## config.mk

```make
export PLATFORM = asap7
export DESIGN_NAME = mem_load_return
export DESIGN_NICKNAME = d
export VERILOG_FILES = /design/src/rtl/mem_load_return.sv
export SDC_FILE = /design/constraint.sdc
export NUM_CORES = 1
export LEC_CHECK = 0
export ABC_AREA = 1
export BUFFER_PORTS_ARGS = -buffer_cell BUFx2_ASAP7_75t_R
export CAP_MARGIN = 15
export CORE_MARGIN = 1.5
export CORE_UTILIZATION = 31
export CORNER = BC
export CTS_CLUSTER_SIZE = 14
export DETAILED_ROUTE_END_ITERATION = 6
export PLACE_DENSITY = 0.53
export SLEW_MARGIN = 20
export SYNTH_ARGS = -nofsm -noshare
export SYNTH_HDL_FRONTEND = slang
export SYNTH_SLANG_ARGS = --single-unit
```

## constraint.sdc

```tcl
# times in ps, capacitances in fF
create_clock -name clk -period 300 [get_ports clk]
set_input_delay 30 -clock clk [delete_from_list [all_inputs] [get_ports clk]]
set_output_delay 30 -clock clk [all_outputs]
set_load 5 [all_outputs]
```

## src/rtl/mem_load_return.sv

```systemverilog
// Load-return path of the data-memory port plus the DIN input mailbox.
// Optional misalignment trap: define MEM_LOAD_MISALIGN_TRAP_EN to add the loadMisalign output.
module mem_load_return #(
  parameter logic [1:0]  MEM_DISABLE    = 2'b00,
  parameter logic [1:0]  MEM_READ_SEXT  = 2'b01,
  parameter logic [1:0]  MEM_READ_ZEXT  = 2'b10,
  parameter logic [1:0]  MEM_WRITE      = 2'b11,
  parameter logic [1:0]  BYTE           = 2'b00,
  parameter logic [1:0]  HALFWORD       = 2'b01,
  parameter logic [1:0]  WORD           = 2'b10,
  parameter logic [31:0] CPU_BRAM_START = 32'h0000_0000,
  parameter logic [31:0] CPU_BRAM_END   = 32'h007F_FF00,
  parameter logic [31:0] DIN_REG        = 32'h0200_0000,
  parameter logic [31:0] DIN_STAT       = 32'h0200_0004,
  parameter int unsigned READ_LATENCY   = 1
) (
  input  logic        clk,
  input  logic        reset,
  input  logic [31:0] addr,
  input  logic [1:0]  memOp,
  input  logic [1:0]  memSize,
  input  logic [31:0] ramDout,
  input  logic [31:0] extDinData,
  input  logic        extDinValid,
  output logic        extDinReady,
  output logic [31:0] loadData,
  output logic        loadValid,
`ifdef MEM_LOAD_MISALIGN_TRAP_EN
  output logic        loadMisalign,
`endif
  output logic        dinFull
);

  typedef enum logic [1:0] {SRC_RAM, SRC_DIN, SRC_STAT, SRC_UNMAPPED} src_e;

  typedef struct packed {
    logic        valid;
    logic        sext;
    logic [1:0]  size;
    logic [1:0]  off;
    src_e        src;
    logic        mis;
    logic [31:0] snap;
  } stage_t;

  stage_t      pipe [READ_LATENCY];
  stage_t      issue;
  stage_t      fin;
  logic        is_load;
  logic        misalign;
  logic        pop;
  logic        accept;
  logic [31:0] din_word;
  logic [31:0] raw;
  logic [31:0] sel;

  always_comb begin
    is_load = 1'b0;
    case (memOp)
      MEM_READ_SEXT, MEM_READ_ZEXT: is_load = 1'b1;
      MEM_DISABLE, MEM_WRITE:       is_load = 1'b0;
      default:                      is_load = 1'b0;
    endcase
  end

  assign misalign = ((memSize == HALFWORD) && addr[0]) ||
                    ((memSize == WORD) && (addr[1:0] != 2'b00));

  always_comb begin
    issue       = '0;
    issue.valid = is_load;
    issue.sext  = (memOp == MEM_READ_SEXT);
    issue.size  = memSize;
    issue.off   = addr[1:0];
    issue.mis   = misalign;
    // Offset-based range test avoids a constant compare when the BRAM starts at 0.
    if ((addr - CPU_BRAM_START) <= (CPU_BRAM_END - CPU_BRAM_START)) begin
      issue.src = SRC_RAM;
    end else if (addr == DIN_REG) begin
      issue.src  = SRC_DIN;
      issue.snap = dinFull ? din_word : '0;
    end else if (addr == DIN_STAT) begin
      issue.src  = SRC_STAT;
      issue.snap = {31'b0, dinFull};
    end else begin
      issue.src = SRC_UNMAPPED;
    end
  end

`ifdef MEM_LOAD_MISALIGN_TRAP_EN
  assign pop = is_load && (issue.src == SRC_DIN) && dinFull && !misalign;
`else
  assign pop = is_load && (issue.src == SRC_DIN) && dinFull;
`endif

  assign extDinReady = !dinFull || pop;
  assign accept      = extDinValid && extDinReady;

  always_ff @(posedge clk) begin
    if (reset) begin
      dinFull  <= 1'b0;
      din_word <= '0;
    end else if (accept) begin
      dinFull  <= 1'b1;
      din_word <= extDinData;
    end else if (pop) begin
      dinFull  <= 1'b0;
    end
  end

  always_ff @(posedge clk) begin
    if (reset) begin
      for (int unsigned i = 0; i < READ_LATENCY; i++) pipe[i] <= '0;
    end else begin
      pipe[0] <= issue;
      for (int unsigned i = 1; i < READ_LATENCY; i++) pipe[i] <= pipe[i-1];
    end
  end

  assign fin = pipe[READ_LATENCY-1];
  assign raw = (fin.src == SRC_RAM) ? ramDout : fin.snap;

  // RAM words are stored byte-swapped; other sources are native words.
  always_comb begin
    sel = '0;
    if (fin.src == SRC_RAM) begin
      case (fin.size)
        BYTE: begin
          case (fin.off)
            2'd0:    sel = {24'b0, raw[31:24]};
            2'd1:    sel = {24'b0, raw[23:16]};
            2'd2:    sel = {24'b0, raw[15:8]};
            default: sel = {24'b0, raw[7:0]};
          endcase
        end
        HALFWORD: sel = fin.off[1] ? {16'b0, raw[7:0], raw[15:8]}
                                   : {16'b0, raw[23:16], raw[31:24]};
        default:  sel = {raw[7:0], raw[15:8], raw[23:16], raw[31:24]};
      endcase
    end else begin
      case (fin.size)
        BYTE:     sel = {24'b0, raw[7:0]};
        HALFWORD: sel = {16'b0, raw[15:0]};
        default:  sel = raw;
      endcase
    end
    if (fin.sext && (fin.size == BYTE))     sel[31:8]  = {24{sel[7]}};
    if (fin.sext && (fin.size == HALFWORD)) sel[31:16] = {16{sel[15]}};
  end

  assign loadValid = fin.valid;

`ifdef MEM_LOAD_MISALIGN_TRAP_EN
  assign loadMisalign = fin.valid && fin.mis;
  assign loadData     = (fin.valid && !fin.mis && (fin.src != SRC_UNMAPPED)) ? sel : '0;
`else
  assign loadData     = (fin.valid && (fin.src != SRC_UNMAPPED)) ? sel : '0;
`endif

endmodule

```

## Word-level counts from Yosys, hierarchy flattened

Memories as Yosys holds them, arrays and structs flattened.
Cells that the tools add are included.

- Flip-flop bits (word level): 33
- Bits of input ports: 103
- Logic and storage cells: 60
- Output and inout bits: 35
- Memories: 1
- RAM bits: 41

Memory list:

| name | depth | width | read ports | clocked after Yosys merged registers in | wr ports | line | source |
|---|---|---|---|---|---|---|---|
| pipe | 1 | 41 | 1 | 0 | 1 | 46 | `stage_t pipe [READ_LATENCY];` |

- Reduce and logical (&&, ||, !) cells: 20
- Eq/ne operators: 12
- $lt $le $gt $ge: 1
- Mux-type cells: 24

Operators with widths:

| cell | number |
|---|---|
| 32-bit 2-to-1 mux | 6 |
| 32-bit one-hot mux with 2 select lines | 2 |
| 32-bit by 26-bit == test with 1-bit output (second input constant) | 2 |
| 41-bit 2-to-1 mux | 1 |
| 41-bit OR reduction | 1 |
| 32-bit by 23-bit <= comparator with 1-bit output (second input constant) | 1 |
| 16-bit 2-to-1 mux | 2 |
| 24-bit 2-to-1 mux | 1 |
| 8-bit one-hot mux with 3 select lines | 1 |
| 2-bit by 1-bit == test with 1-bit output (second input constant) | 5 |
| 2-bit == test (second input constant) | 4 |
| 1-bit logical AND | 8 |
| 2-bit zero test | 4 |
| 1-bit 2-to-1 mux | 8 |
| 2-bit 2-to-1 mux | 2 |
| 2-bit nonzero test | 2 |
| 2-bit OR reduction | 2 |
| 1-bit logical OR | 2 |
| 2-bit inequality test (second input constant) | 1 |
| 1-bit one-hot mux with 2 select lines | 1 |
| 1-bit zero test | 1 |

## Depth between registers and ports, before layout

Gate-level depths: netlist of the first run.

- Depth after elaboration: 10
- Mapped depth: 12
- Mapped depth without buffers: 10

## Least setup slack after synthesis of the first run

No wires, ideal clock.

- Kind: flip-flop to output port
- Start point: mem pipe[0][37] (netlist bit)
- End point: out loadData[21]
- Slack: 58.2 ps
- Cell stages (with the launch flop): 10
- Buffers on the path: 2
- Data required time: 270.0 ps
- Data arrival time: 211.8 ps
- Path through: DFFHQNx1 NAND2x2 AO21x1 BUFx6f OA21x2 OAI21x1 AOI21x1 OAI21x1 BUFx6f AOI21x1

- Cells in the longest elaborated chain, start to end: 7
- Elaborated cells between the ends (all ways): 11
- Classes of those cells: 1 x eq/ne; 6 x mux; 3 x reduce/logical; 1 x memory

RTL lines:

| element | line | source |
|---|---|---|
| from (decl) | 46 |  |
| memory read 1 x 41 bit (*) | - |  |
| 2-bit by 1-bit == test with 1-bit output / 2-bit zero test (equally long branches) | - |  |
| 32-bit one-hot mux with 2 select lines, on equally long branches | 141, 127 |  |
| 32-bit 2-to-1 mux | 126 | `if (fin.src == SRC_RAM) begin` |
| 24-bit 2-to-1 mux | 147 | `if (fin.sext && (fin.size == BYTE)) sel[31:8] = {24{sel[7]}};` |
| 16-bit 2-to-1 mux (*) | 148 | `if (fin.sext && (fin.size == HALFWORD)) sel[31:16] = {16{sel[15]}};` |
| 32-bit 2-to-1 mux (*) | 157 | `assign loadData = (fin.valid && (fin.src != SRC_UNMAPPED)) ? sel : '0;` |
| to (decl) | 26 | `output logic [31:0] loadData,` |

Every way passes the cells marked *; elsewhere a longest branch is shown, timed or not.

## Worst setup path after layout of the first run

- Start point: mem pipe[0][33] (netlist bit)
- End point: out loadData[21]

- Cells in the longest elaborated chain, start to end: 9
- Elaborated cells between the ends (all ways): 13
- Classes of those cells: 1 x eq/ne; 9 x mux; 2 x reduce/logical; 1 x memory

RTL lines:

| element | line | source |
|---|---|---|
| memory read 1 x 41 bit (*) | - |  |
| 2-bit zero test | 121, 126 |  |
| 32-bit 2-to-1 mux | 121 | `assign raw = (fin.src == SRC_RAM) ? ramDout : fin.snap;` |
| 8-bit one-hot mux with 3 select lines / 16-bit 2-to-1 mux (equally long branches) | 129, 136 |  |
| 32-bit one-hot mux with 2 select lines | 127 | `case (fin.size)` |
| 32-bit 2-to-1 mux | 126 |  |
| 24-bit 2-to-1 mux | 147 |  |
| 16-bit 2-to-1 mux | 148 |  |
| 32-bit 2-to-1 mux (*) | 157 |  |

Marks and branches as above.

==> summary.md, run 1 <==
The endpoint arrival time on the critical path is 271 ps, and the delay of the slowest cell on the worst path is 51 ps. The tools report the total nets after synthesis as 677. The total overflow reported by the global router is 0, and the count of TritonRoute iterations in the first routing pass is 2. Walking the worst path, the cells encountered are BUFx6f -> AOI21x1 -> INVx1 -> AOI21x1 -> OAI21x1 -> AOI21x1 -> OAI21x1 -> AOI21x1 -> OAI21x1 -> BUFx6f -> AOI21x1 -> BUFx3. The maximum buffer depth of the clock tree was 2. The async set-reset flop share out of synthesis works out to 0. After detailed routing, the number of remaining DRC violations is 0. The count of antenna diodes in the layout was 0; the relative area change from synthesis to final layout was 30.2%. The type of the worst setup path was register to output port.

The region available for standard cell placement spans 223 µm². The tools report the via total after detailed routing as 5557. Setup violations remaining at the end of the flow were counted as 7.

IR analysis of the VDD net gives a maximum drop of 2.88 mV. The tools report the number of warnings issued by yosys as 1. Launching element type of the critical path: a register.

Derived from the worst setup path, the maximum achievable clock frequency is 3330 MHz. The clock latency of the later-clocked register in the worst-skew pair is 47 ps, and the number of fillers in the final layout is 1180. The cell count after synthesis came out at 574. The average wire per standard cell is 2.09 µm. The share of cells above drive strength 1 was 0.371; the max-cap check violation count was 0. The detailed router finished its first iteration with 33 violations. The overall track demand over capacity in global routing is 0.0678.

The peak fanout along the critical path was 7; the final critical-path setup slack was -0.662 ps. In this run the static leakage power is 0.0566 µW. The instance count along the most critical hold path works out to 3.

Clock tree synthesis inserted a total of 9 buffers. The count of buffers inserted at the top-level ports is 137. The number of routed nets with antenna violations was 0.

The primary flip-flop cell chosen by synthesis mapping is DFFHQNx1_ASAP7_75t_R. The die covers 325 µm². The checks that failed: negative setup slack.

The synthesis-stage register bit count is 73, and the data required time of the worst path is 270 ps. After detailed placement, the design holds a cell count of 807. STA classifies the critical path endpoint as an output port.

The average footprint of a synthesized cell works out to 0.122 µm². The post-route minimum period came out at 301 ps. The most frequent cell on the critical path is AOI21x1_ASAP7_75t_R. The first global-routing pass estimated 2810 µm of wire. TritonCTS built the clock tree. The tools report the hold violation total from the final report as 0.

The floorplan has 55 rows. The worst register-to-register path has a depth of 5. The power per cell area is 10100 nW/µm². The share of the cycle needed by the critical path after routing is 1.00, and the pin count of the biggest net entering global routing is 34. Die extent in y: 18.0 µm. For this run, the post-layout net count is 876.

For this design the top-level I/O count stands at 138. The worst-path cell with the longest stage delay was DFFHQNx2_ASAP7_75t_R. In the detailed route, the total length drawn on M3 is 847 µm. The final count of pins violating max slew is 0, and the cell area after synthesis is 70.1 µm². Buffer type at the clock tree root: BUFx4_ASAP7_75t_R.

Using the TritonRoute via totals, the vias-per-cell ratio works out to 6.26. The path class of the tightest hold or removal check is input port to register. The distinct cell type count after synthesis was 34. Setup repair after global routing could not meet its margin everywhere. The run finished, with violations left. Summed over all layers, the routed wires come to 1860 µm. For the placer congestion estimate, the log shows 0.560.

The tools report the worst max-slew margin expressed relative to the limit as 0.621. In the detailed route, the total length drawn on M4 is 177 µm. The run gives 888 as the post-layout instance count excluding filler cells.

The die is 18.0 µm wide. The number of global-route vias before repair was 5507. In this run the number of H-tree levels came out at 3. Before CTS, the worst setup slack after placement is 17.7 ps. The run gives 2.87 ps as the setup skew after layout. In the final routing, the length of wire on M2 measures 734 µm. The clock transition at the register clock pins on the worst setup and hold paths after CTS is 17 ps, and the measured slew at the worst slew-check pin is 121 ps. The initial core utilization was 0.315.

The logs give 0.304 for the portion of the post-synthesis area used by sequential elements and 73 for the number of sinks handled by clock tree synthesis. Detailed placement finished with a half-perimeter wire length of 1500 µm.
## registers in the layout (all words and copies together) (netlist names)
signal and cells:
pipe 40, din_word 32, dinFull 1
## kinds of logic (layout without fill, tap and decap cells)
logic type,Yosys count,after routing,synth area share
AOI/OAI and AO/OA,192,192,0.311
xor gates and xnor gates,1,1,0.00229
buffers and inverters,124,328,0.109
DFF,73,73,0.304
and+or+nand+nor,184,184,0.274
## area by class of cell
type	instances	area, µm²	area share
clock buffers	15	2.29	0.0251
clock inverters	1	0.102	0.00112
inverters	84	3.91	0.0428
multi-input cells	377	41.5	0.454
flip-flops and latches	73	21.3	0.233
well taps	110	3.21	0.0351
repair buffers	228	19.0	0.209
## what timing repair did
item,in CTS,in global routing
cloned,2,1
hold endpoints to repair,34,1
setup buffers,13,13
setup endpoints to repair,31,31
pin swaps,6,22
resized for setup,28,42
hold buffers,35,1
## cells in the mapped netlist, types with 4 or more instances
master                 n  share of area
AND2x2_ASAP7_75t_R     6         0.0075
AND3x1_ASAP7_75t_R     8          0.010
AO21x1_ASAP7_75t_R    38          0.047
AO22x1_ASAP7_75t_R     8          0.015
AOI21x1_ASAP7_75t_R   82           0.14
AOI221x1_ASAP7_75t_R   5          0.015
BUFx2_ASAP7_75t_R     19          0.020
BUFx3_ASAP7_75t_R      9          0.011
BUFx6f_ASAP7_75t_R     9          0.019
DFFHQNx1_ASAP7_75t_R  73           0.30
INVx1_ASAP7_75t_R     78          0.049
INVx2_ASAP7_75t_R      5         0.0042
NAND2x1_ASAP7_75t_R   34          0.042
NAND3x1_ASAP7_75t_R   34          0.078
NOR2x1_ASAP7_75t_R    80           0.10
OA21x2_ASAP7_75t_R    10          0.015
OA22x2_ASAP7_75t_R     4         0.0083
OAI21x1_ASAP7_75t_R   41          0.068
OR4x1_ASAP7_75t_R      9          0.013
## power by group
part	switching, µW	internal [µW]	total (µW)	leakage (µW)
Sequential	8.88	378	387	0.0119
Clock	133	201	334	0.00208
Combinational	113	86.0	199	0.0426
Total	255	666	920	0.0566
## worst max-delay path: cells and delay by family (launching register included)
kind	cells	cell delay (ps)
AOI/OAI and AO/OA	8	100
buffers and inverters	4	67
DFF	1	51
## layer usage
metal / track usage / part of all wire / vias to the layer above
M7: 0 / 0 / -
M6: 0 / 0 / 0
M5: 0.0245 / 0.052 / 0
M4: 0.0269 / 0.095 / 81
M3: 0.133 / 0.46 / 314
M2: 0.148 / 0.40 / 2875
M1: - / - / 2287
## through the flow
step / TNS, ps / area (µm²) / util / hold slack (ps) / total power [µW]
3_5_place_dp: 0 / 82.0 / 0.368 / 34.9 / 575
5_1_grt: -153 / 91.3 / 0.410 / 0.0397 / 943
3_3_place_gp: 0 / 82.0 / 0.368 / 34.8 / 574
4_1_cts: -27.6 / 88.8 / 0.398 / 0.387 / 916
2_1_floorplan: 0 / 70.1 / - / 30.5 / 523
6_report: -1.36 / 91.3 / 0.410 / 1.62 / 920
## cell usage in the layout, fill, tap and decap left out, types with 2 or more instances in the layout
| master | n |
|---|---|
| BUFx12f_ASAP7_75t_R | 2 |
| NAND3x1_ASAP7_75t_R | 34 |
| BUFx4_ASAP7_75t_R | 9 |
| AO22x1_ASAP7_75t_R | 8 |
| DFFHQNx1_ASAP7_75t_R | 72 |
| AOI21x1_ASAP7_75t_R | 82 |
| AND4x1_ASAP7_75t_R | 3 |
| BUFx3_ASAP7_75t_R | 67 |
| BUFx2_ASAP7_75t_R | 146 |
| AOI221x1_ASAP7_75t_R | 5 |
| INVx1_ASAP7_75t_R | 74 |
| NOR2x1_ASAP7_75t_R | 76 |
| AO21x1_ASAP7_75t_R | 38 |
| OR4x1_ASAP7_75t_R | 9 |
| INVx2_ASAP7_75t_R | 7 |
| AND2x2_ASAP7_75t_R | 6 |
| INVx3_ASAP7_75t_R | 2 |
| NOR2x2_ASAP7_75t_R | 5 |
| OR3x1_ASAP7_75t_R | 2 |
| OA22x2_ASAP7_75t_R | 4 |
| NAND2x1_ASAP7_75t_R | 34 |
| BUFx24_ASAP7_75t_R | 2 |
| OAI21x1_ASAP7_75t_R | 41 |
| BUFx4f_ASAP7_75t_R | 2 |
| OA21x2_ASAP7_75t_R | 10 |
| AND3x1_ASAP7_75t_R | 8 |
| NAND2x2_ASAP7_75t_R | 3 |
| BUFx6f_ASAP7_75t_R | 14 |
## path summary, 6_finish.rpt
kind                                      to  slack (ps)     startpoint
worst max-delay path            loadData[21]        -0.7    pipe[0][33]
worst max register to register  din_word[19]         148        dinFull
worst min-delay path             din_word[0]           2  extDinData[0]
worst min register to register    pipe[0][0]          33    din_word[0]
Note: power is estimated with default switching activity, not from simulation.
==> run 2, diff against run 1 <==
==> constraint.sdc (replaced) <==
# times in ps, capacitances in fF
create_clock -name clk -period 290 [get_ports clk]
set_input_delay 29 -clock clk [delete_from_list [all_inputs] [get_ports clk]]
set_output_delay 29 -clock clk [all_outputs]
set_load 5 [all_outputs]
==> run 2 against run 1 <==
  * The flow still finishes with violations (negative setup slack)
  * Clock skew is 0.12 ps lower
  * Count of clock-buffer cells in the layout is the same
  * Final area is 1.6% lower
  * Critical endpoint is now loadData[22]
==> summary.md, run 2 (synthesis gave the netlist of run 1 again) <==
The flow ran to the end, but the final reports show violations. The checks that failed: negative setup slack. Number of sinks handled by clock tree synthesis: 73 (unchanged). In this run the critical register-to-register path is launched from dinFull. The number of design rule violations left after detail routing is 0 (unchanged). Via density per instance: 6.31 (+0.76%). The worst setup path is captured at an output port. The number of routed nets with antenna violations came out at 0 (unchanged). The width of the die was 18.0 µm (unchanged).

The post-route minimum period is 294 ps. The placer congestion estimate was 0.559 (-0.11%); the detailed placement HPWL was 1510 µm (+0.32%). The startpoint identified for the worst hold timing path is extDinData[2]. The run gives 265 ps (-6 ps) as the endpoint arrival time on the critical path. The power per cell area is 9750 nW/µm² (-3.3%).

The final critical-path setup slack is -4.13 ps (-3.46 ps), and the initial core utilization is 0.315 (unchanged). The number of fillers in the final layout came out at 1168 (-1.0%). For the number of primary I/O pins, the log shows 138 (unchanged). The library cell used most frequently in the layout, excluding fill and tap cells, is BUFx2_ASAP7_75t_R. The tools report the total area of sequential cells as 21.3 µm² (unchanged). The measured slew at the worst slew-check pin is 122 ps (+1.07 ps), and the instance count along the most critical hold path is 3 (unchanged).

The final instance area is 89.8 µm² (-1.6%), and the hold violation total from the final report is 0 (unchanged). TritonCTS built the clock tree. The maximum level of the CTS H-tree was 3 (unchanged).

The path with the worst hold slack has its endpoint at din_word[2]. The number of flip-flops in the largest register is 40 (unchanged). The count of buffers inserted at the top-level ports is 137 (unchanged). Leaving out fill and tap cells, the most frequent cells in the layout are BUFx2_ASAP7_75t_R (148), AOI21x1_ASAP7_75t_R (82), NOR2x1_ASAP7_75t_R (80). The detailed-route wire length is 1830 µm (-1.5%), and the site row count is 55 (unchanged). The final count of pins violating max slew was 0 (unchanged); the number of buffers inserted during clock tree synthesis was 9 (unchanged). The logs give 46 ps (about the same) for the clock latency of the later-clocked register in the worst-skew pair and 28.2 ps (+10.5 ps) for the worst setup timing slack at the placement stage. For the number of global-route vias before repair, the log shows 5446 (-1.1%). The peak ir drop on the vdd network is 3.33 mV (+16%), and the clock transition at the register clock pins on the worst setup and hold paths after CTS is 17 ps (about the same). The setup violation total in the final timing report came out at 14 (+7). Setup repair after global routing could not meet its margin everywhere. The tools report the pin count of the biggest net entering global routing as 35 (+2.9%).

The run gives 872 (-0.46%) as the post-layout net count. The delay of the slowest cell on the worst path was 46 ps (-5 ps); the maximum operating frequency was 3400 MHz. In this run the worst hold path is classified as input port to register.

For the core region area, the log shows 223 µm² (unchanged). The overall track demand over capacity in global routing was 0.0680 (+0.000125). The tools report the total area of multi-input combinational cells as 41.4 µm² (-0.14%). On the critical path the largest part of the delay comes from compound AO/OA/AOI/OAI gates.

Placed standard-cell area: 82.3 µm² (+0.36%). The share of the cycle needed by the critical path after routing is 1.01, and the global-route wire length before repair is 2800 µm (-0.21%). The tools report the setup skew after layout as 2.75 ps (-0.120 ps). The buffer type at the clock tree root was BUFx4_ASAP7_75t_R.

Launching element type of the critical path: a register. The peak fanout along the critical path was 6 (-1). In the final layout, the registers with the most flip-flops are pipe (40), din_word (32), dinFull (1).

For the violation count after the first detailed-route iteration, the log shows 32 (-3.0%). The count of TritonRoute iterations in the first routing pass is 3 (+1). The worst-path cell with the longest stage delay was DFFHQNx1_ASAP7_75t_R. The area enclosed by the die boundary was 325 µm² (unchanged); the relative area change from synthesis to final layout was 28.1%.

The die extent in y works out to 18.0 µm (unchanged). The number of buffers and inverters on the critical path is 3 (-1). The critical path in this run is classified as register to output port. Number of cell instances on the worst register-to-register path: 5 (unchanged). The tools report the via total after detailed routing as 5574 (+0.31%). The critical path goes through BUFx6f -> NAND3x1 -> AOI21x1 -> OAI21x1 -> AOI21x1 -> OAI21x1 -> AOI21x1 -> OAI21x1 -> BUFx3 -> AOI21x1 -> BUFx3. The share of cells above drive strength 1 works out to 0.362 (-0.00971).

The count of antenna diodes in the layout came out at 0 (unchanged). The final total negative setup slack was -31.6 ps (-30.2 ps). The logs give 2 (unchanged) for the maximum buffer depth of the clock tree and 134 ps (-14 ps) for the reg2reg setup slack. Counting flops per register, the top entry is pipe.

The data required time of the worst path was 261 ps (-9 ps). The total overflow reported by the global router was 0 (unchanged). Average wire per standard cell: 2.07 µm (-1.1%).

The terminus of the critical flop-to-flop path is din_word[2]. In this design, the critical path's most frequently occurring cell is AOI21x1_ASAP7_75t_R. The worst max-slew margin expressed relative to the limit is 0.618 (-0.00333). For the max-cap check violation count, the log shows 0 (unchanged). The tools report the leakage power total as 0.0552 µW (-2.6%).
-- run 2: per-layer routing --
metal | GRT usage | vias up | routed length, µm
M7 | 0 | - | 0
M6 | 0 | 0 | 0
M5 | 0.0252 | 0 | 87
M4 | 0.0283 | 66 | 195
M3 | 0.131 | 344 | 828
M2 | 0.148 | 2884 | 716
M1 | - | 2280 | -
-- run 2: how the worst max path moves through the flow --
stage	from	endpoint	slack, ps	depth (start not counted)
6_report	pipe[0][34]	loadData[22]	-4	11
5_1_grt	pipe[0][34]	loadData[22]	-14	11
4_1_cts	pipe[0][33]	loadData[22]	-6	12
3_5_place_dp	pipe[0][37]	loadData[11]	28	11
3_3_place_gp	pipe[0][37]	loadData[11]	33	11
2_1_floorplan	pipe[0][37]	loadData[21]	49	9
-- run 2: timing repair --
| action | in CTS | in global routing |
|---|---|---|
| setup endpoints to repair | 29 | 29 |
| cloned | 2 | 0 |
| resized for setup | 33 | 20 |
| pin swaps | 7 | 15 |
| hold buffers | 37 | 0 |
| hold endpoints to repair | 36 | 0 |
| setup buffers | 11 | 7 |
-- run 2: power breakdown --
group,switching [µW],internal [µW]
Sequential,8.86,392
Combinational,116,87.5
Clock,128,143
-- run 2: through the flow --
step	util	power [µW]	hold WS [ps]	instances
detailed placement	0.369	596	35.9	811
finish	0.403	876	2.86	884
global placement	0.369	595	35.9	811
global route	0.403	898	0.0989	884
floorplan	-	541	29.5	574
CTS	0.398	875	0.329	877
-- run 2: worst register-to-register path, delay by kind of cell, from the launching register on --
kind / cells / stage delay (ps)
flops: 1 / 46
simple gates: 1 / 22
compound gates: 2 / 34
buf+inv: 2 / 51
-- run 2: cell type report --
type	instances	share of cell area
Timing Repair Buffer	223	0.203
Multi-Input combinational cell	378	0.461
Clock inverter	1	0.000811
Inverter	84	0.0432
Sequential cell	73	0.237
Tap cell	110	0.0357
Clock buffer	15	0.0191
